### src/rtl/control_pkg.sv
// Shared definitions for the PMIPSL0 main controller: opcode values,
// PC source encodings and the per-stage control group structs.
package control_pkg;

    // Opcodes held in the IF/ID register
    localparam logic [3:0] OP_NOP   = 4'd0;
    localparam logic [3:0] OP_RTYPE = 4'd1;
    localparam logic [3:0] OP_ADDI  = 4'd6;
    localparam logic [3:0] OP_LW    = 4'd7;
    localparam logic [3:0] OP_SW    = 4'd8;
    localparam logic [3:0] OP_BEQ   = 4'd9;
    localparam logic [3:0] OP_J     = 4'd10;

    // PC source select encodings
    localparam logic [1:0] PC_SEQ    = 2'b00;
    localparam logic [1:0] PC_BRANCH = 2'b01;
    localparam logic [1:0] PC_JUMP   = 2'b10;

    // Signals consumed in the EX stage
    typedef struct packed {
        logic regdst;
        logic alusrc;
        logic aluop;
    } ex_ctrl_t;

    // Signals consumed in the MEM stage
    typedef struct packed {
        logic branch;
        logic memwrite;
        logic memread;
    } mem_ctrl_t;

    // Signals consumed in the WB stage
    typedef struct packed {
        logic regwrite;
        logic memtoreg;
    } wb_ctrl_t;

endpackage

### src/rtl/control_decode.sv
// Combinational opcode decoder: maps the ID-stage opcode to the EX, MEM and
// WB control groups plus the ID-stage jump flag. Unlisted opcodes are NOPs.
module control_decode
    import control_pkg::*;
(
    input  logic [3:0] opcode,
    output ex_ctrl_t   ex,
    output mem_ctrl_t  mem,
    output wb_ctrl_t   wb,
    output logic       jump
);

    // Opcode to control bundle; every field defaults to zero (NOP)
    always_comb begin
        ex   = '0;
        mem  = '0;
        wb   = '0;
        jump = 1'b0;
        case (opcode)
            OP_RTYPE: begin
                ex.regdst   = 1'b1;
                ex.aluop    = 1'b1;
                wb.regwrite = 1'b1;
            end
            OP_ADDI: begin
                ex.alusrc   = 1'b1;
                wb.regwrite = 1'b1;
            end
            OP_LW: begin
                ex.alusrc   = 1'b1;
                mem.memread = 1'b1;
                wb.regwrite = 1'b1;
                wb.memtoreg = 1'b1;
            end
            OP_SW: begin
                ex.alusrc    = 1'b1;
                mem.memwrite = 1'b1;
            end
            OP_BEQ: begin
                // Zero-flag qualification happens in the datapath
                mem.branch = 1'b1;
            end
            OP_J: begin
                jump = 1'b1;
            end
            default: begin
                ex   = '0;
                mem  = '0;
                wb   = '0;
                jump = 1'b0;
            end
        endcase
    end

endmodule

### src/rtl/control.sv
// PMIPSL0 main controller. Decodes the ID-stage opcode and carries the
// control bundle through ID/EX, EX/MEM and MEM/WB registers so each signal
// appears in the cycle its stage executes. Also drives the PC source select.
// Optional feature macro: CONTROL_FLUSH_EN adds a 'flush' input that inserts
// a bubble into ID/EX and suppresses the ID-stage jump.
module control
    import control_pkg::*;
(
    input  logic       clock,
    input  logic       reset,
`ifdef CONTROL_FLUSH_EN
    input  logic       flush,
`endif
    input  logic [3:0] Opcode,
    output logic [1:0] PCControl,
    output logic       RegWrite,
    output logic       RegDst,
    output logic       ALUSrc,
    output logic       ALUOp,
    output logic       Branch,
    output logic       Jump,
    output logic       MemWrite,
    output logic       MemRead,
    output logic       MemtoReg
);

    ex_ctrl_t  dec_ex;
    mem_ctrl_t dec_mem;
    wb_ctrl_t  dec_wb;
    logic      dec_jump;
    logic      bubble;

    // ID/EX holds all three groups, EX/MEM the later two, MEM/WB only WB
    ex_ctrl_t  ex_p0;
    mem_ctrl_t mem_p0;
    wb_ctrl_t  wb_p0;
    mem_ctrl_t mem_p1;
    wb_ctrl_t  wb_p1;
    wb_ctrl_t  wb_p2;

    control_decode u_decode (
        .opcode (Opcode),
        .ex     (dec_ex),
        .mem    (dec_mem),
        .wb     (dec_wb),
        .jump   (dec_jump)
    );

`ifdef CONTROL_FLUSH_EN
    assign bubble = flush;
`else
    assign bubble = 1'b0;
`endif

    // ID -> EX: load the decoded bundle, or a zero bundle when bubbling
    always_ff @(posedge clock or negedge reset) begin
        if (!reset) begin
            ex_p0  <= '0;
            mem_p0 <= '0;
            wb_p0  <= '0;
        end else if (bubble) begin
            ex_p0  <= '0;
            mem_p0 <= '0;
            wb_p0  <= '0;
        end else begin
            ex_p0  <= dec_ex;
            mem_p0 <= dec_mem;
            wb_p0  <= dec_wb;
        end
    end

    // EX -> MEM: advance the MEM and WB groups
    always_ff @(posedge clock or negedge reset) begin
        if (!reset) begin
            mem_p1 <= '0;
            wb_p1  <= '0;
        end else begin
            mem_p1 <= mem_p0;
            wb_p1  <= wb_p0;
        end
    end

    // MEM -> WB: advance the WB group
    always_ff @(posedge clock or negedge reset) begin
        if (!reset) begin
            wb_p2 <= '0;
        end else begin
            wb_p2 <= wb_p1;
        end
    end

    // Jump is combinational from decode, masked by reset and bubble so that
    // no jump is taken while the controller is held or flushing
    assign Jump = dec_jump & reset & ~bubble;

    assign RegDst   = ex_p0.regdst;
    assign ALUSrc   = ex_p0.alusrc;
    assign ALUOp    = ex_p0.aluop;
    assign Branch   = mem_p1.branch;
    assign MemWrite = mem_p1.memwrite;
    assign MemRead  = mem_p1.memread;
    assign RegWrite = wb_p2.regwrite;
    assign MemtoReg = wb_p2.memtoreg;

    // PC source select: jump in ID overrides branch in MEM
    always_comb begin
        PCControl = PC_SEQ;
        if (Jump) begin
            PCControl = PC_JUMP;
        end else if (mem_p1.branch) begin
            PCControl = PC_BRANCH;
        end
    end

endmodule

### config.mk
export PLATFORM = ihp-sg13g2
export DESIGN_NAME = control
export DESIGN_NICKNAME = d
export VERILOG_FILES = /design/src/rtl/control_pkg.sv /design/src/rtl/control_decode.sv /design/src/rtl/control.sv
export SDC_FILE = /design/constraint.sdc
export NUM_CORES = 1
export LEC_CHECK = 0
export BUFFER_PORTS_ARGS = -buffer_cell sg13g2_buf_4
export CAP_MARGIN = 10
export CELL_PAD_IN_SITES_DETAIL_PLACEMENT = 1
export CELL_PAD_IN_SITES_GLOBAL_PLACEMENT = 1
export CORE_AREA = 18 18 81 84
export DETAILED_ROUTE_END_ITERATION = 10
export DIE_AREA = 0 0 99 102
export PLACE_DENSITY_LB_ADDON = 0.1
export SLEW_MARGIN = 20
export SYNTH_ARGS = -nofsm -noshare
export SYNTH_HDL_FRONTEND = slang
export SYNTH_SLANG_ARGS = --single-unit
### constraint.sdc
create_clock -name clock -period 1 [get_ports clock]
set_input_delay 0.05 -clock clock [delete_from_list [all_inputs] [get_ports clock]]
set_output_delay 0.05 -clock clock [all_outputs]
set_load 0.005 [all_outputs]
==> results.md, run 1 <==
### Status
- **result of the run** finished clean

### Timing
- **max-fanout violation count** 0
- **worst setup skew after layout** 0.03790 ps
- **ratio of final minimum period to clock period** 62.51%
- **Relative slew margins** 92.68%
- **top achievable clock speed** 1600 MHz
- **setup-violating endpoint count in the final report** 0
- **final period demand of the worst path** 625.1 ps
- **Setup Total Neg Slack** 0 ps
- **setup repair after global routing missed its margin** false
- **Final Hold Vio Count** 0
- **final slew viol count** 0
- **measured slew at the worst slew-check pin** 183.5 ps

### Synthesis
- **Gate Count Post-Synth** 28
- **Yosys warning total** 1
- **synthesized netlist net count** 34
- **Post-Syn Area** 753.0 um^2
- **distinct cell type count of the synthesized netlist** 12
- **share of the yosys chip area belonging to registers** 78.07%
- **synthesized area per cell** 26.89 um^2
- **flip-flop and latch count after synthesis** 12

### Global route
- **global-route wire length before repair** 1922 um
- **GRT Residual Overflow** 0
- **global-route Metal2 utilization** 4.607%
- **GR Metal4 Demand/Resource** 0%
- **number of global-route vias before repair** 275
- **Metal3 Use GR** 3.233%
- **overall fraction of global-route tracks in use** 1.929%
- **global routing's busiest layer** Metal2
- **number of antenna violations at the first check in global routing** 0
- **maximum number of pins on one net before global-route repair** 8

### Clocking
- **CTS buffer count** 3
- **TritonCTS clock tree** done
- **depth of the CTS H-tree** 1
- **Clk Tree Root Cell** sg13g2_buf_2
- **number of buffers inserted by hold repair at cts** 0
- **maximum clock path buffer count** 2
- **latest clock arrival within the worst-skew pair** 160 ps
- **Setup Fix Bufs, Post-CTS** 0
- **clock transition at the registers of the reported paths** 60 ps
- **CTS-repair resized insts** 0
- **Clock Sinks** 12

### Critical path
- **slowest cell on the critical path** sg13g2_dfrbpq_1
- **Crit path buffers/inverters** 1
- **type of origin of the critical path** register
- **reg2reg start** wb_p1[0]$_DFF_PN0_
- **maximum fanout count along the critical path** 2
- **required time of the critical path** 950 ps
- **total stage count of the critical path** 2
- **kind of end point of the critical path** output port
- **critical path arrival** 580 ps
- **critical path, cell by cell** nor2b_1 > buf_4
- **critical path's largest stage delay** 200 ps
- **kind of critical path** register to output port
- **delay-heaviest family, CP** flip-flops
- **worst reg-to-reg path cell count** 0
- **Crit. Startpoint** Branch$_DFF_PN0_

### Finish
- **synthesis-to-layout area growth** 33.49%
- **commonest cells after routing, fill and taps aside** sg13g2_buf_4 (16), sg13g2_dfrbpq_1 (12), sg13g2_nor2b_1 (3), sg13g2_buf_2 (3)
- **layout cell share with drive strength beyond 1** 47.83%
- **total inserted antenna cells** 0
- **core occupancy in the finished layout** 25.07%
- **combined flip-flop and latch cell area** 587.9 um^2
- **leading cell type in the layout, fill and taps excluded** sg13g2_buf_4
- **filler instances** 289
- **Net count, final** 54
- **combined area of the multi-input logic cells** 150.6 um^2

### Worst hold path
- **Hold Path Class** primary input to register
- **HP Start** Opcode[3]
- **number of cells traversed by the worst hold path** 2

### Die
- **Total Die Area** 10,100 um^2
- **Initial Util** 18.78%
- **DIE HEIGHT** 102 um
- **Tap Count** 0
- **floorplan core area** 4010 um^2
- **Row Count** 17
- **IO Pins** 17
- **die extent in x** 99 um

### Placed design
- **weighted congestion at the end of routability-driven global placement** 0.4722
- **I/O Buffers** 16
- **final HPWL from detailed placement** 1055 um

### Route
- **overall via count from detail_route** 245
- **remaining number of nets flagged by the antenna check after routing** 0
- **routed length per instance** 27.02 um
- **Routed WL** 1243 um
- **Starting DRT DRC Count** 15
- **Vias per Instance** 5.326
- **TritonRoute pass-1 iters** 2
- **remaining design rule violation count** 0

### Pwr
- **largest voltage drop on the vdd net** 1.413 mV
- **cell area power density** 857.1 nW/um^2
- **leakage component of the power** 190.4 nW

### Run
- **max-capacitance violation count** 0

-- power by group --
group	switching (mW)	total [mW]	internal (mW)
Sequential	0.00255	0.666	0.664
Combinational	0.0210	0.0509	0.0299
Clock	0.0843	0.144	0.0598
Total	0.108	0.862	0.753
-- area by class of cell --
cell class / count / share of cell area, %
multi-input combinational: 14 / 14.98
timing repair buffer: 17 / 23.83
sequential: 12 / 58.48
clock buffer: 3 / 2.708
-- metrics by stage --
| step | cell area (um^2) | power (mW) | hold WS (ps) | instances | setup slack (ps) |
|---|---|---|---|---|---|
| finish | 1005 | 0.8615 | 21.61 | 46 | 374.9 |
| global route | 1005 | 0.8907 | 3.652 | 46 | 326.9 |
| CTS | 1005 | 0.8699 | 16.74 | 46 | 357.2 |
| detailed placement | 978.0 | 0.7301 | 184.8 | 43 | 382.6 |
| global placement | 978.0 | 0.7290 | 184.4 | 43 | 432.8 |
| floorplan | 753.0 | 0.6905 | 102.8 | 28 | 567.7 |
-- synthesized netlist by cell type --
library cell | n | area, um^2
sg13g2_dfrbpq_1 | 12 | 587.9
sg13g2_nand2b_2 | 2 | 29.03
sg13g2_nand3b_1 | 1 | 12.70
sg13g2_a21o_1 | 1 | 12.70
sg13g2_nor2_1 | 2 | 14.52
sg13g2_nand2_1 | 1 | 7.258
sg13g2_buf_1 | 2 | 14.52
sg13g2_and3_1 | 1 | 12.70
sg13g2_nor3_2 | 1 | 16.33
sg13g2_o21ai_1 | 1 | 9.072
sg13g2_nor2b_1 | 3 | 27.22
sg13g2_nor3_1 | 1 | 9.072
-- final timing paths --
path	to	slack (ps)
max	PCControl[0]	370
min	wb_p0[1]$_DFF_PN0_	20
max reg2reg	MemtoReg$_DFF_PN0_	690
min reg2reg	wb_p1[0]$_DFF_PN0_	200
max in group asynchronous	ALUSrc$_DFF_PN0_	660
min in group asynchronous	RegWrite$_DFF_PN0_	90
-- per-layer routing --
layer,share of wire (%),routed length (um)
Metal2,48,591
Metal3,52,651
Metal4,0,0
Metal5,0,0
-- logic make-up (layout without fill, tap and decap cells) --
| logic type | count (synthesis) | after routing | share of synthesized area [%] |
|---|---|---|---|
| DFF | 12 | 12 | 78.07 |
| buffers and inverters | 2 | 20 | 1.928 |
| and+or+nand+nor | 12 | 12 | 17.11 |
| AOI/OAI and AO/OA | 2 | 2 | 2.892 |
-- registers in the layout (all words and copies together), names as in the netlist --
| signal | cells |
|---|---|
| ALUOp | 1 |
| ALUSrc | 1 |
| Branch | 1 |
| MemWrite | 1 |
| MemtoReg | 1 |
| RegWrite | 1 |
| mem_p0 | 2 |
| wb_p0 | 2 |
| wb_p1 | 2 |
(Power assumes the default switching activity.)
==> run 2: changes to the inputs <==
--- a/config.mk
+++ b/config.mk
@@ -5,6 +5,7 @@
 export SDC_FILE = /design/constraint.sdc
 export NUM_CORES = 1
 export LEC_CHECK = 0
+export ABC_AREA = 1
 export BUFFER_PORTS_ARGS = -buffer_cell sg13g2_buf_4
 export CAP_MARGIN = 10
 export CELL_PAD_IN_SITES_DETAIL_PLACEMENT = 1
==> constraint.sdc (replaced) <==
create_clock -name clock -period 0.8 [get_ports clock]
set_input_delay 0.04 -clock clock [delete_from_list [all_inputs] [get_ports clock]]
set_output_delay 0.04 -clock clock [all_outputs]
set_load 0.005 [all_outputs]
==> results.md, run 2 <==
### Synthesis
- **top cells by area, synth** sg13g2_dfrbpq_1 (78%), sg13g2_nand2_1 (2.9%), sg13g2_inv_1 (2.2%), sg13g2_nor3_2 (2.2%), sg13g2_buf_1 (1.9%), was sg13g2_dfrbpq_1 (78%), sg13g2_nand2b_2 (3.9%), sg13g2_nor2b_1 (3.6%), sg13g2_nor3_2 (2.2%), sg13g2_buf_1 (1.9%)
- **area share of the largest cell type after synthesis** 77.70%, was 78.07%
- **flip-flop and latch count after synthesis** 12, unchanged
- **share of the yosys chip area belonging to registers** 77.70%, was 78.07%
- **synthesized netlist net count** 38, was 34
- **Gate Count Post-Synth** 32, was 28
- **library cell occupying the most area in the post-synthesis netlist** sg13g2_dfrbpq_1, unchanged
- **dominant synthesized flop cell** sg13g2_dfrbpq_1, unchanged
- **commonest cells in the netlist** sg13g2_dfrbpq_1 (12), sg13g2_inv_1 (3), sg13g2_nand2_1 (3), was sg13g2_dfrbpq_1 (12), sg13g2_nor2b_1 (3), sg13g2_buf_1 (2), sg13g2_nand2b_2 (2), sg13g2_nor2_1 (2)
- **Yosys warning total** 1, unchanged
- **most repeated cell in the gate-level netlist after synthesis** sg13g2_dfrbpq_1, unchanged
- **synthesized area per cell** 23.64 um^2, was 26.89 um^2
- **distinct cell type count of the synthesized netlist** 16, was 12
- **Post-Syn Area** 756.6 um^2, was 753.0 um^2

### Timing
- **Final Hold Vio Count** 0, unchanged
- **measured slew at the worst slew-check pin** 178.5 ps, was 183.5 ps
- **Setup Total Neg Slack** 0 ps, unchanged
- **final period demand of the worst path** 626.2 ps
- **worst setup skew after layout** 0.07427 ps, was 0.03790 ps
- **setup repair after global routing missed its margin** false, unchanged
- **top achievable clock speed** 1597 MHz
- **final slew viol count** 0, unchanged
- **post-route setup slack** 173.8 ps, was 374.9 ps
- **ratio of final minimum period to clock period** 78.28%
- **max-fanout violation count** 0, unchanged
- **final worst hold slack** 21.07 ps, was 21.61 ps
- **Relative slew margins** 92.88%, was 92.68%
- **setup-violating endpoint count in the final report** 0, unchanged

### Clocking
- **clock transition at the registers of the reported paths** 70 ps, was 60 ps
- **Clock Sinks** 12, unchanged
- **Clk Tree Root Cell** sg13g2_buf_2, unchanged
- **number of buffers inserted by hold repair at cts** 0, unchanged
- **latest clock arrival within the worst-skew pair** 160 ps, about the same
- **Setup Fix Bufs, Post-CTS** 0, unchanged
- **depth of the CTS H-tree** 1, unchanged
- **TritonCTS clock tree** done, unchanged
- **CTS buffer count** 3, unchanged
- **CTS-repair resized insts** 0, unchanged
- **maximum clock path buffer count** 2, unchanged

### Placed design
- **I/O Buffers** 16, unchanged
- **final HPWL from detailed placement** 1094 um, was 1055 um
- **worst setup slack after placement** 280.8 ps, was 382.6 ps
- **weighted congestion at the end of routability-driven global placement** 0.4799, was 0.4722
- **cell count after placement** 47, was 43
- **post-place instance area** 981.6 um^2, was 978.0 um^2

### Die
- **Row Count** 17, unchanged
- **Total Die Area** 10,100 um^2, unchanged
- **Initial Util** 18.87%, was 18.78%
- **floorplan core area** 4010 um^2, unchanged
- **Tap Count** 0, unchanged
- **IO Pins** 17, unchanged
- **DIE HEIGHT** 102 um, unchanged
- **die extent in x** 99 um, unchanged

### Route
- **TritonRoute pass-1 iters** 3, was 2
- **overall via count from detail_route** 256, was 245
- **Metal4 wire len** 0 um, unchanged
- **remaining number of nets flagged by the antenna check after routing** 0, unchanged
- **Vias per Instance** 5.120, was 5.326
- **Metal3 wire len** 637 um, was 651 um
- **Starting DRT DRC Count** 8, was 15
- **WL Metal2** 609 um, was 591 um
- **routed length per instance** 24.92 um, was 27.02 um
- **Routed WL** 1246 um, was 1243 um
- **remaining design rule violation count** 0, unchanged

### Global route
- **maximum number of pins on one net before global-route repair** 8, unchanged
- **GRT Residual Overflow** 0, unchanged
- **overall fraction of global-route tracks in use** 1.961%, was 1.929%
- **GR Metal4 Demand/Resource** 0%, unchanged
- **number of antenna violations at the first check in global routing** 0, unchanged
- **global-route Metal2 utilization** 4.513%, was 4.607%
- **Metal3 Use GR** 3.419%, was 3.233%
- **number of global-route vias before repair** 282, was 275
- **global routing's busiest layer** Metal2, unchanged
- **global-route wire length before repair** 1965 um, was 1922 um

### Finish
- **total inserted antenna cells** 0, unchanged
- **commonest cells after routing, fill and taps aside** sg13g2_buf_4 (16), sg13g2_dfrbpq_1 (12), sg13g2_nand2_1 (3), sg13g2_inv_1 (3), sg13g2_buf_2 (3), was sg13g2_buf_4 (16), sg13g2_dfrbpq_1 (12), sg13g2_nor2b_1 (3), sg13g2_buf_2 (3)
- **synthesis-to-layout area growth** 33.33%, was 33.49%
- **leading cell type in the layout, fill and taps excluded** sg13g2_buf_4, unchanged
- **Net count, final** 58, was 54
- **Largest regs** mem_p0: 2 flops, wb_p0: 2 flops, wb_p1: 2 flops, unchanged
- **filler instances** 287, was 289
- **final standard cell count with taps included and fillers excluded** 50, was 46
- **layout cell share with drive strength beyond 1** 46.00%, was 47.83%
- **Design Area, Final** 1009 um^2, was 1005 um^2
- **core occupancy in the finished layout** 25.16%, was 25.07%

### Worst hold path
- **Hold Path Class** primary input to register, unchanged

### Critical path
- **maximum fanout count along the critical path** 2, unchanged
- **type of origin of the critical path** register, unchanged
- **kind of critical path** register to output port, unchanged
- **critical path arrival** 590 ps, was 580 ps
- **kind of end point of the critical path** output port, unchanged
- **required time of the critical path** 760 ps, was 950 ps

### Pwr
- **cell area power density** 1065 nW/um^2, was 857.1 nW/um^2
- **post-route total power** 1.074 mW, was 0.8615 mW
- **largest voltage drop on the vdd net** 3.184 mV, was 1.413 mV
- **leakage component of the power** 190.3 nW, was 190.4 nW

### Run
- **max-capacitance violation count** 0, unchanged

### Status
- **result of the run** finished clean, unchanged

## run 2: kinds of logic (layout without fill, tap and decap cells)
kind of cell | after synthesis | count (layout) | share of synthesized area [%]
flip-flops | 12 | 12 | 77.70
AND/OR/NAND/NOR | 11 | 11 | 13.43
AO/OA/AOI/OAI | 2 | 2 | 2.398
buffers and inverters | 7 | 25 | 6.475
## run 2: power breakdown
group / total, mW / switching, mW / internal [mW]
Combinational: 0.0613 / 0.0277 / 0.0336
Clock: 0.179 / 0.104 / 0.0748
Sequential: 0.833 / 0.00324 / 0.830
## run 2: final cells by class
class / count / area [um^2] / share of cell area (%)
sequential: 12 / 587.9 / 58.27
timing repair buffer: 17 / 239.5 / 23.74
multi-input combinational: 13 / 119.8 / 11.87
inverter: 5 / 34.47 / 3.417
clock buffer: 3 / 27.22 / 2.698
## run 2: metal layers
layer | up-vias | share of wire, %
Metal1 | 143 | -
Metal5 | - | 0
Metal4 | 0 | 0
Metal3 | 0 | 51
Metal2 | 113 | 49
## run 2: final timing paths
path	start	endpoint	slack, ps	cells after the start
max	Branch$_DFF_PN0_	PCControl[0]	170	3
min	Opcode[2]	mem_p0[2]$_DFF_PN0_	20	2
max reg2reg	wb_p1[0]$_DFF_PN0_	MemtoReg$_DFF_PN0_	490	0
min reg2reg	mem_p0[1]$_DFF_PN0_	MemWrite$_DFF_PN0_	200	0
max in group asynchronous	reset	wb_p0[0]$_DFF_PN0_	470	2
min in group asynchronous	reset	wb_p1[1]$_DFF_PN0_	80	1
## run 2: worst max-delay path: stages (launching register included)
cell	delay [ps]
sg13g2_dfrbpq_1	210
sg13g2_inv_1	40
sg13g2_a21oi_1	70
sg13g2_buf_4	100
